==> config.mk <==
export PLATFORM = asap7
export DESIGN_NAME = decode_sequencer
export DESIGN_NICKNAME = d
export VERILOG_FILES = /design/src/rtl/decode_sequencer_pkg.sv /design/src/rtl/decode_sequencer_prefetch_fifo.sv /design/src/rtl/decode_sequencer.sv
export SDC_FILE = /design/constraint.sdc
export NUM_CORES = 1
export LEC_CHECK = 0
export ABC_AREA = 0
export BUFFER_PORTS_ARGS = -buffer_cell BUFx4_ASAP7_75t_R
export CAP_MARGIN = 10
export CORE_MARGIN = 2.5
export CORE_UTILIZATION = 65
export CORNER = BC
export CTS_BUF_LIST = BUFx4_ASAP7_75t_R
export DETAILED_ROUTE_END_ITERATION = 8
export PLACE_DENSITY = 0.88
export SETUP_SLACK_MARGIN = 40.0
export SLEW_MARGIN = 20
export SYNTH_ARGS = -nofsm -noshare
export SYNTH_HDL_FRONTEND = slang
export SYNTH_SLANG_ARGS = --single-unit
==> constraint.sdc <==
# times in ps, capacitances in fF
create_clock -name clk -period 1080 [get_ports clk]
set_input_delay 162 -clock clk [delete_from_list [all_inputs] [get_ports clk]]
set_output_delay 162 -clock clk [all_outputs]
set_load 2 [all_outputs]
==> src/rtl/decode_sequencer_pkg.sv <==
`default_nettype none
// ============================================================================
// Module      : decode_sequencer_pkg
// Description : Types and constants shared by the decode sequencer and its
//               prefetch byte queue.
// Revision    : 1.0 - initial release
// ============================================================================
package decode_sequencer_pkg;

  // Sequencer phases: wait for a full window, strobe pre-decode, capture its
  // result, then hold the decoded instruction until execution retires it.
  typedef enum logic [1:0] {
    ST_FILL   = 2'd0,
    ST_DECODE = 2'd1,
    ST_LATCH  = 2'd2,
    ST_ISSUED = 2'd3
  } seq_state_e;

  // Pre-decode needs opcode, modrm and one more byte before it can run.
  localparam int unsigned MIN_WINDOW = 3;

endpackage
`default_nettype wire

==> src/rtl/decode_sequencer_prefetch_fifo.sv <==
`default_nettype none
// ============================================================================
// Module      : prefetch_fifo
// Description : Circular byte queue with 0/1/2-byte push, variable-size pop
//               and a MIN_WINDOW-byte peek at the read pointer. Pointers wrap
//               by explicit compare so DEPTH need not be a power of two.
//               The caller guarantees pushes fit and pops never exceed the
//               bytes available (including bytes pushed the same cycle).
// Revision    : 1.0 - initial release
// ============================================================================
module prefetch_fifo
  import decode_sequencer_pkg::*;
#(
  parameter int unsigned DEPTH = 6,
  localparam int unsigned PW   = $clog2(DEPTH),
  localparam int unsigned CW   = $clog2(DEPTH + 1)
) (
  input  logic          clk,
  input  logic          reset,
  input  logic          ce_i,
  input  logic          clear_i,
  input  logic [1:0]    push_n_i,
  input  logic [15:0]   push_data_i,
  input  logic [CW-1:0] pop_n_i,
  output logic [CW-1:0] count_o,
  output logic [7:0]    peek_o [MIN_WINDOW]
);

  logic [7:0]    mem_q [DEPTH];
  logic [PW-1:0] rd_q, rd_d;
  logic [PW-1:0] wr_q, wr_d;
  logic [CW-1:0] count_q, count_d;
  logic [PW-1:0] w_wr_plus1;

  // Advance a pointer by n (n <= DEPTH) with a single compare-and-subtract.
  function automatic logic [PW-1:0] ptr_add(input logic [PW-1:0] ptr,
                                            input logic [CW-1:0] n);
    int unsigned sum;
    sum = 32'(ptr) + 32'(n);
    if (sum >= DEPTH) sum = sum - DEPTH;
    return PW'(sum);
  endfunction

  // Next pointer and occupancy values for the push/pop requested this cycle.
  always_comb begin
    w_wr_plus1 = ptr_add(wr_q, CW'(1));
    wr_d       = ptr_add(wr_q, CW'(push_n_i));
    rd_d       = ptr_add(rd_q, pop_n_i);
    count_d    = count_q + CW'(push_n_i) - pop_n_i;
  end

  // Byte storage, pointers and occupancy; clear empties the queue but leaves
  // stale bytes in place (only reset zeroes the storage).
  always_ff @(posedge clk or posedge reset) begin
    if (reset) begin
      for (int i = 0; i < int'(DEPTH); i++) mem_q[i] <= 8'h00;
      rd_q    <= '0;
      wr_q    <= '0;
      count_q <= '0;
    end else if (ce_i) begin
      if (clear_i) begin
        rd_q    <= '0;
        wr_q    <= '0;
        count_q <= '0;
      end else begin
        if (push_n_i != 2'd0) mem_q[wr_q]       <= push_data_i[7:0];
        if (push_n_i == 2'd2) mem_q[w_wr_plus1] <= push_data_i[15:8];
        rd_q    <= rd_d;
        wr_q    <= wr_d;
        count_q <= count_d;
      end
    end
  end

  assign count_o = count_q;

  generate
    for (genvar k = 0; k < int'(MIN_WINDOW); k++) begin : g_peek
      assign peek_o[k] = mem_q[ptr_add(rd_q, CW'(k))];
    end
  endgenerate

endmodule
`default_nettype wire

==> src/rtl/decode_sequencer.sv <==
`default_nettype none
// ============================================================================
// Module      : decode_sequencer
// Description : Owns the instruction prefetch queue, paces the pre-decoder
//               clock enable, holds the decoded result until execution
//               retires it, pops retired bytes and refills from the bus.
//               QUEUE_BYTES must lie in 4..7 (queue_count is 3 bits wide).
// Revision    : 1.0 - initial release
// ============================================================================
module decode_sequencer
  import decode_sequencer_pkg::*;
#(
  parameter int unsigned QUEUE_BYTES = 6
) (
  input  logic        clk,
  input  logic        reset,
  input  logic        ce,
  input  logic        flush,
  output logic        fetch_req,
  input  logic        fetch_odd,
  input  logic        fetch_ack,
  input  logic [15:0] fetch_data,
  output logic [7:0]  q0,
  output logic [7:0]  q1,
  output logic [7:0]  q2,
  output logic        decode_ce,
  input  logic        valid_op,
  output logic        op_ready,
  output logic        illegal_op,
  input  logic        retire,
  input  logic [2:0]  retire_size,
  output logic [2:0]  queue_count
);

  localparam int unsigned   CW      = $clog2(QUEUE_BYTES + 1);
  localparam logic [CW-1:0] DEPTH_C = CW'(QUEUE_BYTES);
  localparam logic [CW-1:0] WIN_C   = CW'(MIN_WINDOW);

  seq_state_e    state_q;
  logic          decode_ce_q;
  logic          op_ready_q;
  logic          illegal_op_q;
  logic          fetch_req_q, fetch_req_d;
  logic          discard_q, discard_d;
  logic          pend_q;
  logic [CW-1:0] pend_size_q;
  logic [CW-1:0] count_d;

  logic [CW-1:0] w_count;
  logic [CW-1:0] w_free;
  logic [1:0]    w_push_want;
  logic [1:0]    w_push_n;
  logic          w_accept;
  logic [CW-1:0] w_avail;
  logic          w_ret_live;
  logic [CW-1:0] w_ret_size;
  logic          w_pop_ok;
  logic [CW-1:0] w_pop_n;
  logic [7:0]    w_peek [MIN_WINDOW];

  prefetch_fifo #(
    .DEPTH (QUEUE_BYTES)
  ) u_fifo (
    .clk         (clk),
    .reset       (reset),
    .ce_i        (ce),
    .clear_i     (flush),
    .push_n_i    (w_push_n),
    .push_data_i (fetch_data),
    .pop_n_i     (w_pop_n),
    .count_o     (w_count),
    .peek_o      (w_peek)
  );

  // Push/pop sizing, discard tracking and the next fetch request. A retire
  // may be satisfied by bytes arriving in the same cycle; excess bytes of an
  // overflowing ack are dropped.
  always_comb begin
    w_accept    = fetch_ack && !flush && !discard_q;
    w_free      = DEPTH_C - w_count;
    w_push_want = fetch_odd ? 2'd1 : 2'd2;
    if (!w_accept)                         w_push_n = 2'd0;
    else if (CW'(w_push_want) > w_free)    w_push_n = 2'(w_free);
    else                                   w_push_n = w_push_want;
    w_avail     = w_count + CW'(w_push_n);

    w_ret_live  = (state_q == ST_ISSUED) && (retire || pend_q);
    w_ret_size  = retire ? CW'(retire_size) : pend_size_q;
    w_pop_ok    = w_ret_live && !flush && (w_ret_size <= w_avail);
    w_pop_n     = w_pop_ok ? w_ret_size : '0;

    count_d     = flush ? '0 : (w_avail - w_pop_n);

    // A flush while a requested fetch is still unanswered poisons its ack.
    if (flush) discard_d = !fetch_ack && (discard_q || fetch_req_q);
    else       discard_d = discard_q && !fetch_ack;

    fetch_req_d = !discard_d && ((DEPTH_C - count_d) >= CW'(w_push_want));
  end

  // Sequencer FSM with registered decode strobe, result flags and fetch request.
  always_ff @(posedge clk or posedge reset) begin
    if (reset) begin
      state_q      <= ST_FILL;
      decode_ce_q  <= 1'b0;
      op_ready_q   <= 1'b0;
      illegal_op_q <= 1'b0;
      fetch_req_q  <= 1'b0;
      discard_q    <= 1'b0;
      pend_q       <= 1'b0;
      pend_size_q  <= '0;
    end else if (ce) begin
      fetch_req_q <= fetch_req_d;
      discard_q   <= discard_d;
      decode_ce_q <= 1'b0;
      if (flush) begin
        state_q      <= ST_FILL;
        op_ready_q   <= 1'b0;
        illegal_op_q <= 1'b0;
        pend_q       <= 1'b0;
      end else begin
        case (state_q)
          ST_FILL: begin
            if (w_count >= WIN_C) begin
              state_q     <= ST_DECODE;
              decode_ce_q <= 1'b1;
            end
          end
          ST_DECODE: begin
            state_q <= ST_LATCH;
          end
          ST_LATCH: begin
            illegal_op_q <= ~valid_op;
            op_ready_q   <= 1'b1;
            state_q      <= ST_ISSUED;
          end
          ST_ISSUED: begin
            if (w_pop_ok) begin
              op_ready_q   <= 1'b0;
              illegal_op_q <= 1'b0;
              pend_q       <= 1'b0;
              if (count_d >= WIN_C) begin
                state_q     <= ST_DECODE;
                decode_ce_q <= 1'b1;
              end else begin
                state_q <= ST_FILL;
              end
            end else if (w_ret_live) begin
              // Instruction tail still being fetched: remember the retire.
              pend_q      <= 1'b1;
              pend_size_q <= w_ret_size;
            end
          end
          default: state_q <= ST_FILL;
        endcase
      end
    end
  end

  // An accepted ack must never carry more bytes than the queue can hold.
  a_no_overflow: assert property (@(posedge clk) disable iff (reset)
    (ce && w_accept) |-> (CW'(w_push_want) <= w_free));

  assign fetch_req   = fetch_req_q;
  assign decode_ce   = decode_ce_q;
  assign op_ready    = op_ready_q;
  assign illegal_op  = illegal_op_q;
  assign q0          = w_peek[0];
  assign q1          = w_peek[1];
  assign q2          = w_peek[2];
  assign queue_count = 3'(w_count);

endmodule
`default_nettype wire

Word level (Yosys, flattened, before mapping)
Index checks and enable logic that the tools add are counted.
{"block": "word_totals", "out_inout_bits": 31, "in_bits": 27, "reg_bits": 68, "elab_cells": 143}
{"block": "op_classes", "n_reduce_logical": 26, "magnitude_cmp": 18, "n_addsub": 15, "n_bitwise": 8, "eq_ne": 6, "n_mux": 53}
{"cell": "$mux W48", "n": 4}
{"cell": "$bwmux W48", "n": 2}
{"cell": "$bmux W8 S3", "n": 3}
{"cell": "$mux W8", "n": 8}
{"cell": "$demux W8 S3", "n": 2}
{"cell": "$mux W3", "n": 11}
{"cell": "$ge A4 B3 Y1 const B", "n": 5}
{"cell": "$ge A4 B4 Y1 const B", "n": 5}
{"cell": "$not A3 Y4", "n": 5}
{"cell": "$sub A3 B3 Y3 const B", "n": 6}
{"cell": "$mux W1", "n": 13}
{"cell": "$mux W2", "n": 6}
{"cell": "$logic_and A1 B1 Y1", "n": 10}
{"cell": "$reduce_and A3 Y1", "n": 3}
{"cell": "$add A3 B1 Y4 const B", "n": 2}
{"cell": "$lt A4 B1 Y1 const B", "n": 2}
{"cell": "$pmux W2 S4", "n": 1}
{"cell": "$eq A2 B2 Y1 const B", "n": 3}
{"cell": "$ge A3 B2 Y1 const B", "n": 2}
{"cell": "$ne A3 B3 Y1 const B", "n": 2}
{"cell": "$pmux W1 S2", "n": 3}
{"cell": "$reduce_bool A3 Y1", "n": 2}
{"cell": "$sub A3 B3 Y3 const A", "n": 2}
{"cell": "$reduce_and A5 Y1", "n": 1}
{"cell": "other kinds (16)", "n": 23}

Logic depth before layout (Yosys ltp)
Gate-level depths: netlist (run 1).
{"block": "depth", "depth_word": 15, "depth_mapped": 19}

Modules after synthesis
From an unflattened synthesis (run 1), not the netlist that was laid out.
{"block": "hier_totals", "hier_cells": 710, "hier_area_um2": 87.480}
{"module": "prefetch_fifo", "cells_per_inst": 579, "area_each_um2": 71.311, "instances": 1}
{"module": "decode_sequencer", "cells_per_inst": 131, "area_each_um2": 16.169, "instances": 1}

Worst setup path before layout (run 1)
Ideal clock, no wire load.
{"block": "synth_timing", "kind": "input-to-reg", "start": "in flush", "end": "reg u_fifo.rd_q[1]", "setup_ps": 14.9, "t_required_ps": 1065.1, "path_stages": 17, "arrival_time_ps": 551.0, "path_slack_ps": 514.1, "cell_sequence": "BUFx12f > INVx8 > AND3x4 > NAND2x2 > FAx1 > AO33x2 > OA211x2 > AND2x2 > BUFx3 > NAND2x1 > INVx1 > FAx1 > FAx1 > OR3x1 > INVx1 > AO21x1 > AO22x1"}
{"block": "synth_between", "elab_chain_len": 12, "elab_cells_between_ends": 14}
{"item": "from (decl)", "line": "decode_sequencer.sv:18", "text": "input logic flush,"}
{"item": "$logic_not A1 Y1", "line": "decode_sequencer.sv:79, decode_sequencer.sv:89"}
{"item": "$logic_and A1 B1 Y1 (2 in a row)", "line": "decode_sequencer.sv:79", "text": "w_accept = fetch_ack && !flush && !discard_q;"}
{"item": "$mux W2", "line": "decode_sequencer.sv:82", "text": "if (!w_accept) w_push_n = 2'd0;"}
{"item": "$add A3 B2 Y3", "line": "decode_sequencer.sv:85", "text": "w_avail = w_count + CW'(w_push_n);"}
{"item": "$le A3 B3 Y1", "line": "decode_sequencer.sv:89", "text": "w_pop_ok = w_ret_live && !flush && (w_ret_size <= w_avail);"}
{"item": "$logic_and A1 B1 Y1", "line": "decode_sequencer.sv:89"}
{"item": "$mux W3", "line": "decode_sequencer.sv:90", "text": "w_pop_n = w_pop_ok ? w_ret_size : '0;"}
{"item": "$add A3 B3 Y4", "line": "decode_sequencer_prefetch_fifo.sv:39", "text": "sum = 32'(ptr) + 32'(n);"}
{"item": "$ge A4 B3 Y1 or $sub A3 B3 Y3 (tied branches)", "line": "decode_sequencer_prefetch_fifo.sv:40", "text": "if (sum >= DEPTH) sum = sum - DEPTH;"}
{"item": "$mux W3", "line": "decode_sequencer_prefetch_fifo.sv:40"}
{"item": "$mux W3 *", "line": "decode_sequencer_prefetch_fifo.sv:61", "text": "if (clear_i) begin"}
{"item": "to (signal assigned)", "line": "decode_sequencer_prefetch_fifo.sv:68", "text": "rd_q <= rd_d;"}
{"item": "to (decl)", "line": "decode_sequencer_prefetch_fifo.sv:30", "text": "logic [PW-1:0] rd_q, rd_d;"}
Every way passes the cells marked *; elsewhere a longest branch is shown, timed or not.
A chain may end at the register's enable or synchronous reset.

Worst setup path after layout (run 1)
{"block": "layout_timing", "start": "reg u_fifo.rd_q[1]", "end": "out q1[2]"}
{"block": "layout_between", "elab_chain_len": 7, "elab_cells_between_ends": 8}
{"item": "$add A3 B1 Y4 *", "line": "decode_sequencer_prefetch_fifo.sv:39"}
{"item": "$ge A4 B3 Y1 or $sub A3 B3 Y3 (tied branches)", "line": "decode_sequencer_prefetch_fifo.sv:40"}
{"item": "$mux W3 *", "line": "decode_sequencer_prefetch_fifo.sv:40"}
{"item": "$not A3 Y4 (implied by the code) *", "line": "decode_sequencer_prefetch_fifo.sv:79", "text": "assign peek_o[k] = mem_q[ptr_add(rd_q, CW'(k))];"}
{"item": "$bmux W8 S3 *", "line": "decode_sequencer_prefetch_fifo.sv:79"}
{"item": "$mux W8 (implied by the code) * (2 in a row)", "line": "decode_sequencer_prefetch_fifo.sv:79"}
{"item": "to (decl)", "line": "decode_sequencer.sv:24", "text": "output logic [7:0] q1,"}
Every way passes the cells marked *; elsewhere a longest branch is shown, timed or not. The select of a mux whose other input is x is not followed.

==> results of run 1 <==
-- cell usage in the layout, fill, tap and decap left out, drive strengths merged, types with 17 or more instances in the layout --
master	instances
AND2	68
AND3	17
AO21	102
AO32	48
BUF	69
DFFASRHQN	68
INV	65
NAND2	74
OA21	62
OAI21	21
TIEHI	68
-- registers in the layout (all words and copies together) (netlist names) --
signal          count
decode_ce           1
u_fifo.rd_q         3
u_fifo.wr_q         3
u_fifo.mem_q       48
discard_q           1
u_fifo.count_o      3
pend_size_q         3
fetch_req           1
pend_q              1
op_ready            1
state_q             2
illegal_op          1
-- where the power goes --
group	internal [µW]	total, µW	leakage [µW]	switching (µW)
sequential	92.6	110	0.00766	17.5
combinational	70.8	127	0.0464	56.3
clock	25.2	62.3	0.00110	37.1
-- metal layers --
metal | vias up | share of wire, % | global-route usage, %
M3 | 734 | 45 | 16.3
M2 | 3659 | 33 | 22.2
M4 | 61 | 20 | 3.59
M1 | 2490 | - | -
M7 | - | 0 | 0
M5 | 0 | 2.9 | 2.22
M6 | 0 | 0 | 0
-- through the flow --
step | cells | setup WS [ps] | area (µm²) | utilization [%] | hold WS (ps)
floorplan | 739 | 514 | 85.6 | - | 37.0
global placement | 835 | 468 | 90.0 | 72.3 | 37.8
detailed placement | 835 | 457 | 90.0 | 72.3 | 38.6
CTS | 851 | 494 | 91.5 | 73.6 | 38.9
global route | 851 | 476 | 91.5 | 73.6 | 39.9
finish | 851 | 490 | 91.5 | 73.6 | 38.6
-- how the worst max path moves through the flow --
stage	startpoint	depth (start not counted)	end
2_1_floorplan	flush	17	u_fifo.rd_q[1]
3_3_place_gp	flush	16	u_fifo.rd_q[1]
3_5_place_dp	flush	16	u_fifo.rd_q[1]
4_1_cts	u_fifo.rd_q[1]	7	q1[2]
5_1_grt	u_fifo.rd_q[1]	7	q1[7]
6_report	u_fifo.rd_q[1]	7	q1[2]
-- cell type report --
type | count | area, µm²
clock inverters | 6 | 0.481
repair buffers | 59 | 5.99
inverters | 59 | 2.76
multi-input cells | 499 | 50.1
tie cells | 68 | 2.97
clock buffers | 10 | 1.02
flip-flops and latches | 68 | 25.8
well taps | 82 | 2.39
fillers | 655 | 32.9
-- critical path: cells and delay by family (launching register included) --
family	cells	cell delay [ps]
buffers and inverters	2	121
flip-flops	1	103
AND/OR/NAND/NOR	1	42
AO/OA/AOI/OAI	4	102
-- logic make-up (layout without fill, tap and decap cells) --
family          count (synthesis)  after routing
compound gates                273            273
xor+xnor                        4              4
simple gates                  217            217
buf+inv                       104            134
fa+ha+maj                       5              5
other cells                     1             68
flops                          68             68
-- synth_stat cells (all sizes together) --
cell type  count  area, µm²
OA31           1      0.219
NOR3           1      0.160
AO32          48       5.60
AOI211         1      0.175
FA             5       1.02
AO33           1      0.146
AO22          10       1.31
OR3           15       1.33
INV           59       2.74
OR2           14       1.22
NAND3          1      0.160
AO222          1      0.175
AOI22          1      0.146
NAND2         74       6.53
DFFASRHQN     68       25.8
XNOR2          4      0.656
NOR2          15       1.31
AO221          2      0.292
AND5           1      0.117
OA22           6      0.875
TIEHI          1     0.0437
OA211         11       1.28
AND4           6      0.612
AO31           1      0.233
OAI21         21       2.45
OA221          1      0.233
AND3          17       1.60
AND2          68       5.95
BUF           45       4.07
AO21         102       8.92
AOI21          3      0.350
OA21          62       6.33
OR4            5      0.510
OAI22          1      0.146
==> flow_metrics.py, run 1 <==
metrics = {
    "detailed_routing": {
        "ant_nets": 0,
        "post_drt_wl_per_cell_um": 2.40,
        "drc": 0,
        "m3_length_um": 914,
        "wl_m4_um": 402,
        "vias_per_cell": 8.16,
        "vias": 6944,
        "drtIter0Drc": 225,
        "m2_length_um": 668,
        "drt_wl_total_mm": 2.05,
        "drtPass1Iterations": 4,
    },
    "timing": {
        "period_needed_ps": 590,
        "hold_viol": 0,
        "finalSetupViolCount": 0,
        "rsz0062_at_grt": "no",
        "drv_slew": 0,
        "setup-tns-final_ps": 0,
        "max_slew_margin_pct": 26.3,
        "max_freq_mhz": 1700,
        "period_share_pct": 54.6,
        "tightest_slew_ps": 236,
        "finalClockSkew_ps": 3.66,
    },
    "floorplanning": {
        "die_w_um": 16.3,
        "ioPinCount": 58,
        "core_area_um2": 124,
        "start_util_pct": 66.5,
        "fp.dieArea_um2": 265,
        "die_y_um": 16.3,
        "rows": 41,
    },
    "worst_setup_path": {
        "cp_slowest_stage_delay_ps": 103,
        "crit_path_start_kind": "flip-flop",
        "path_max_fanout": 28,
        "end_kind": "output pin",
        "r2r_slack_ps": 566,
        "r2r_start": "u_fifo.count_o[1]",
        "path_cells": "INVx1, AND2x2, AO21x1, OA211x2, AO21x1, OA21x2, BUFx4",
        "required_ps": 918,
        "r2r-end": "u_fifo.rd_q[2]",
        "crit_slowest_cell": "DFFASRHQNx1",
        "path_class": "reg -> out",
        "cp.arrival_ps": 428,
        "r2r_cells": 15,
        "cpMostUsedCell": "AO21x1",
    },
    "worst_hold_path": {
        "min_path_type": "reg -> reg",
        "holdPathStages": 1,
        "hold_end": "illegal_op",
        "worstHoldStart": "illegal_op",
    },
    "synthesis": {
        "ys_ff_latch": 68,
        "synth-simple-area-share_pct": 23.6,
        "syn_area_um2": 82.7,
        "synth-compound-area-share_pct": 34.9,
        "seq_area_frac_synth_pct": 31.2,
        "synthCells": 672,
        "synth-warning-count": 1,
        "synth_comb_area_leader": "compound AO/OA/AOI/OAI gates",
        "synth_fa_ha_area_share_pct": 1.23,
        "syn_area_per_cell_um2": 0.123,
        "ys_types": 43,
        "synth_xor_area_share_pct": 0.793,
    },
    "grt": {
        "gr-usage-all-layers_pct": 9.05,
        "grt-ovfl-total": 0,
        "grt_pass1_wl_mm": 3.13,
        "grt_pass1_vias": 5908,
        "grt_max_degree": 69,
    },
    "cells_and_area": {
        "area_growth_pct": 10.6,
        "layout.nets": 796,
        "diodes": 0,
        "drive_gt1_share_pct": 32.5,
    },
    "clock_tree": {
        "cts_hold_buf": 0,
        "clkTransAtPathRegs_ps": 19,
        "cts_tree": "built",
        "root_buffer": "BUFx4",
        "clkLatencyLatePin_ps": 48,
        "clock_sinks": 68,
        "postCtsSetupRepairBufs": 0,
        "cts.path.max_buffers": 2,
        "cts_resized": 0,
        "numCtsBuffers": 9,
        "cts-htree-levels": 3,
    },
    "run": {
        "drv_cap": 0,
    },
    "placed_design": {
        "place_congestion": 0.581,
        "port_buffers": 57,
        "dp_hpwl_mm": 1.54,
    },
    "pwr": {
        "p_total_uw": 300,
        "power_per_cell_area_mw_per_mm2": 3280,
        "vdd_drop_max_mv": 1.43,
        "cellLeakagePower_uw": 0.0552,
    },
    "run_status": {
        "outcome": "complete, no violations",
    },
}
(Power assumes the default switching activity.)
==> run 2: changes to the inputs <==
- ABC_AREA: 0 -> 1
- CORE_UTILIZATION: 65 -> 62
- PLACE_DENSITY: 0.88 -> 0.85
- clock period: 1080 -> 616 ps (I/O delays scaled with it)
==> flow_metrics.py, run 2 <==
metrics = {
    "cells_and_area": {
        "multi_input_area_um2": 44.8,
        "diodes": 0,
        "fillers": 649,
        "final_common_cell": "AO21x1",
        "layout.nets": 755,
        "regMostFlops": "u_fifo.mem_q",
        "area_growth_pct": 11.6,
        "register_area_um2": 25.8,
        "final_cell_mix": "104 x AO21x1, 94 x NOR2x1, 68 x BUFx4, 68 x DFFASRHQNx1, 68 x TIEHIx1",
        "drive_gt1_share_pct": 19.5,
        "largest_reg_flops": 48,
    },
    "timing": {
        "rsz0062_at_grt": "no",
        "finalClockSkew_ps": 2.86,
        "setup-tns-final_ps": 0,
        "period_needed_ps": 484,
        "max_freq_mhz": 2070,
        "hold_viol": 0,
        "drv_slew": 0,
        "max_slew_margin_pct": 45.7,
        "tightest_slew_ps": 174,
        "worst_hold_slack_ps": 37.7,
        "finalSetupViolCount": 0,
        "period_share_pct": 78.6,
    },
    "worst_setup_path": {
        "crit_slowest_cell": "AO21x1",
        "end_kind": "output pin",
        "path_max_fanout": 25,
        "path_cells": "INVx1, NOR2x1, BUFx3, NOR2x1, AO21x1, AO21x1, OA21x2, AO32x1, BUFx4",
        "cp_slowest_stage_delay_ps": 77,
        "crit_path_start_kind": "flip-flop",
        "path_class": "reg -> out",
        "required_ps": 524,
        "cp.arrival_ps": 392,
    },
    "detailed_routing": {
        "vias_per_cell": 7.67,
        "vias": 6198,
        "drtIter0Drc": 256,
        "ant_nets": 0,
        "drtPass1Iterations": 4,
        "post_drt_wl_per_cell_um": 2.26,
        "drc": 0,
        "drt_wl_total_mm": 1.83,
    },
    "clock_tree": {
        "clkLatencyLatePin_ps": 46,
        "postCtsSetupRepairBufs": 0,
        "cts-htree-levels": 3,
        "clkTransAtPathRegs_ps": 17,
        "clock_sinks": 68,
        "root_buffer": "BUFx4",
        "cts_tree": "built",
        "cts.path.max_buffers": 2,
        "cts_resized": 0,
        "numCtsBuffers": 9,
        "cts_hold_buf": 0,
    },
    "floorplanning": {
        "ioPinCount": 58,
        "fp.dieArea_um2": 264,
        "start_util_pct": 65.0,
        "die_y_um": 16.2,
        "rows": 40,
        "die_w_um": 16.2,
        "core_area_um2": 121,
    },
    "placed_design": {
        "dp_hpwl_mm": 1.43,
        "port_buffers": 57,
        "place_congestion": 0.567,
    },
    "pwr": {
        "power_switching_uw": 176,
        "vdd_drop_max_mv": 3.88,
        "cellLeakagePower_uw": 0.0498,
        "power_per_cell_area_mw_per_mm2": 5370,
        "internal_power_uw": 294,
        "netSwitchingFraction_pct": 37.4,
        "p_seq_share_pct": 40.1,
        "p_clk_share_pct": 22.6,
        "p_comb_share_pct": 37.2,
    },
    "synthesis": {
        "synth-warning-count": 1,
        "syn_area_per_cell_um2": 0.125,
        "synthCells": 629,
        "synthTopCellsByArea": "DFFASRHQNx1 33%, AO21x1 12%, NOR2x1 10%, AO32x1 5.1%, NAND2x1 4.7%",
        "ys_ff_latch": 68,
        "syn_area_um2": 78.4,
        "synthArstFlopShare_pct": 100,
        "ys_types": 40,
        "synthDominantCellAreaShare_pct": 32.9,
        "ys_top_cells_by_count": "104 x AO21x1, 94 x NOR2x1, 68 x DFFASRHQNx1",
        "synth_top_cell_by_area": "DFFASRHQNx1",
        "yosys_most_used_dff": "DFFASRHQNx1",
        "synth.most_common_cell": "AO21x1",
        "seq_area_frac_synth_pct": 32.9,
    },
    "grt": {
        "grt_pass1_wl_mm": 2.80,
        "grt-ovfl-total": 0,
        "gr-usage-all-layers_pct": 8.13,
        "grt_pass1_vias": 5240,
        "grt_max_degree": 71,
    },
    "worst_hold_path": {
        "min_path_type": "reg -> reg",
    },
    "run": {
        "drv_cap": 0,
    },
    "run_status": {
        "outcome": "complete, no violations",
    },
}
run 2: changes by cell type after synthesis, sizes merged, moves of 11 or more:
cell	change
NAND2	-29
OR3	-14
OA21	-37
AO32	-14
AOI22	+14
OA211	-11
INV	+16
NOR2	+83
AOI21	+15
AND2	-57
OR2	-11
run 2: power by group through the flow:
| stage | Clock [µW] | Sequential [µW] | Combinational (µW) |
|---|---|---|---|
| CTS | 106 | 188 | 174 |
| floorplan | 0 | 186 | 130 |
| detailed placement | 0 | 192 | 173 |
| finish | 106 | 189 | 175 |
| global placement | 0 | 191 | 171 |
| global route | 112 | 190 | 183 |
run 2: metrics by stage:
stage               cells  utilization (%)  worst slack (ps)  area [µm²]  total power, µW
finish                808             72.5               132        87.5              470
global placement      790             70.8               134        85.4              362
global route          808             72.5               120        87.5              485
CTS                   806             72.0               138        86.9              468
detailed placement    790             70.8               124        85.4              365
floorplan             696                -               176        81.3              315
run 2: routing by layer:
layer	global-route usage (%)	vias to the layer above	wire (µm)
M5	1.62	0	35
M1	-	2271	-
M3	14.2	577	801
M4	3.15	32	349
M6	0	0	0
M2	20.9	3318	639
M7	0	-	0
run 2: worst paths after layout:
path                                        start          endpoint  slack, ps  cells past startpoint
worst max-delay path               u_fifo.rd_q[2]             q1[1]        132                      9
worst min-delay path                   illegal_op        illegal_op         38                      1
worst max register to register  u_fifo.count_o[2]    u_fifo.rd_q[1]        152                     16
worst min register to register         illegal_op        illegal_op         38                      1
max in group asynchronous                   reset    u_fifo.rd_q[2]        481                      4
min in group asynchronous                   reset  u_fifo.mem_q[23]         58                      2
run 2: cells by family after synthesis:
kind of cell / count (synthesis) / share of synthesized area [%]
xor+xnor: 3 / 0.632
simple gates: 189 / 22.3
buf+inv: 120 / 9.97
fa+ha+maj: 5 / 1.30
compound gates: 243 / 32.9
other cells: 1 / 0.0558
flops: 68 / 32.9
run 2: cell type report:
class,instances,area share [%]
multi-input combinational,440,51.1
clock inverter,5,0.383
tap,80,2.66
inverter,75,4.10
timing repair buffer,61,7.58
clock buffer,11,1.28
tie,68,3.40
sequential,68,29.4
run 2: worst max-delay path, delay by kind of cell (launching register included):
kind | cells | cell delay [ps]
compound gates | 4 | 151
buf+inv | 3 | 68
simple gates | 2 | 57
flops | 1 | 56
==> run 3: changes to the inputs <==
- clock period: 616 -> 485 ps (I/O delays scaled with it)
==> flow_metrics.py, run 3 (same netlist as run 2, synthesis figures left out) <==
metrics = {
    "grt": {
        "grt_pass1_vias": 5336,
        "grt-ovfl-total": 0,
        "gr-usage-all-layers_pct": 8.21,
        "grt_max_degree": 71,
        "grt_pass1_wl_mm": 2.85,
    },
    "pwr": {
        "vdd_drop_max_mv": 4.71,
        "cellLeakagePower_uw": 0.0511,
        "internal_power_uw": 376,
        "power_per_cell_area_mw_per_mm2": 6800,
        "power_switching_uw": 225,
        "netSwitchingFraction_pct": 37.4,
        "p_comb_share_pct": 37.5,
        "p_total_uw": 601,
        "p_seq_share_pct": 39.7,
        "p_clk_share_pct": 22.8,
    },
    "worst_setup_path": {
        "path_max_fanout": 24,
        "required_ps": 412,
        "crit_path_start_kind": "flip-flop",
        "cp.arrival_ps": 354,
        "end_kind": "output pin",
        "cp_slowest_stage_delay_ps": 57,
        "cpMostUsedCell": "NOR2x1",
        "path_cells": "INVx2, NOR2x1, NOR2x1, AO21x2, AO21x1, OA21x2, AO32x1, BUFx4",
        "crit_slowest_cell": "AO21x2",
        "path_class": "reg -> out",
    },
    "clock_tree": {
        "clock_sinks": 68,
        "cts_tree": "built",
        "numCtsBuffers": 9,
        "root_buffer": "BUFx4",
        "cts_hold_buf": 0,
        "clkLatencyLatePin_ps": 47,
        "clkTransAtPathRegs_ps": 18,
        "cts-htree-levels": 3,
        "cts.path.max_buffers": 2,
    },
    "timing": {
        "max_slew_margin_pct": 42.2,
        "rsz0062_at_grt": "no",
        "setup-tns-final_ps": 0,
        "period_needed_ps": 427,
        "tightest_slew_ps": 185,
        "max_freq_mhz": 2340,
        "period_share_pct": 88.0,
        "finalClockSkew_ps": 2.99,
        "finalSetupViolCount": 0,
        "hold_viol": 0,
        "drv_slew": 0,
    },
    "floorplanning": {
        "fp.dieArea_um2": 264,
        "die_w_um": 16.2,
        "start_util_pct": 65.0,
        "ioPinCount": 58,
        "core_area_um2": 121,
        "die_y_um": 16.2,
        "rows": 40,
    },
    "run_status": {
        "outcome": "complete, no violations",
    },
    "worst_hold_path": {
        "min_path_type": "in -> reg",
    },
    "placed_design": {
        "dp_hpwl_mm": 1.41,
        "place_congestion": 0.572,
        "port_buffers": 57,
        "dp.cells": 792,
    },
    "cells_and_area": {
        "diodes": 0,
        "fin_cells": 815,
        "final_common_cell": "AO21x1",
        "layout.nets": 762,
        "area_growth_pct": 12.6,
        "regMostFlops": "u_fifo.mem_q",
        "largest_reg_flops": 48,
        "final_cell_mix": "103 x AO21x1, 94 x NOR2x1, 68 x BUFx4, 68 x DFFASRHQNx1, 68 x TIEHIx1",
        "drive_gt1_share_pct": 20.4,
    },
    "detailed_routing": {
        "drt_wl_total_mm": 1.83,
        "post_drt_wl_per_cell_um": 2.24,
        "drtIter0Drc": 173,
        "drtPass1Iterations": 4,
        "ant_nets": 0,
        "vias": 6265,
        "vias_per_cell": 7.69,
        "drc": 0,
    },
    "run": {
        "drv_cap": 0,
    },
}
[run 3: final timing paths]
kind / from / end / slack [ps] / cells past startpoint
worst min-delay path: valid_op / illegal_op / 33 / 2
worst min register to register: illegal_op / illegal_op / 37 / 1
min in group asynchronous: reset / u_fifo.mem_q[16] / 37 / 2
worst max-delay path: u_fifo.rd_q[1] / q1[2] / 58 / 8
worst max register to register: u_fifo.count_o[1] / u_fifo.rd_q[1] / 72 / 17
max in group asynchronous: reset / discard_q / 366 / 4
[run 3: layer usage]
layer	GRT usage [%]	routed length [µm]	up-vias
M4	3.15	340	46
M7	0	0	-
M1	-	-	2283
M6	0	0	0
M3	14.0	787	610
M2	21.4	656	3326
M5	1.71	43	0
[run 3: power groups by stage]
stage,Sequential [µW],Clock (µW),Combinational [µW]
final,238,137,225
after global routing,240,144,237
after CTS,239,137,221
after detailed placement,243,0,221
after global placement,243,0,217
after floorplan,236,0,165
[run 3: what timing repair did]
| action | 4_1_cts | 5_1_grt |
|---|---|---|
| gates resized for setup | 1 | 0 |
| endpoints found under the setup margin | 3 | 2 |
| setup buffers | 0 | 5 |
[run 3: final cells by class]
type	instances	area [µm²]
clock buffer	11	1.12
clock inverter	5	0.350
fill	647	32.4
inverter	75	3.59
multi-input combinational	440	44.8
sequential	68	25.8
tap	80	2.33
tie	68	2.97
timing repair buffer	68	7.36
[run 3: worst max-delay path: cells and delay by family (launching register included)]
family | cells | cell delay (ps)
DFF | 1 | 51
and+or+nand+nor | 2 | 87
buffers and inverters | 2 | 36
AOI/OAI and AO/OA | 4 | 125
[run 3: through the flow]
stage	setup WS, ps	area [µm²]	hold slack (ps)	util [%]
finish	58.2	88.3	33.0	73.1
CTS	53.0	87.1	32.7	72.1
floorplan	64.9	81.3	36.1	-
global route	45.8	88.3	30.9	73.1
global placement	53.0	85.6	37.5	70.9
detailed placement	43.4	85.6	38.1	70.9
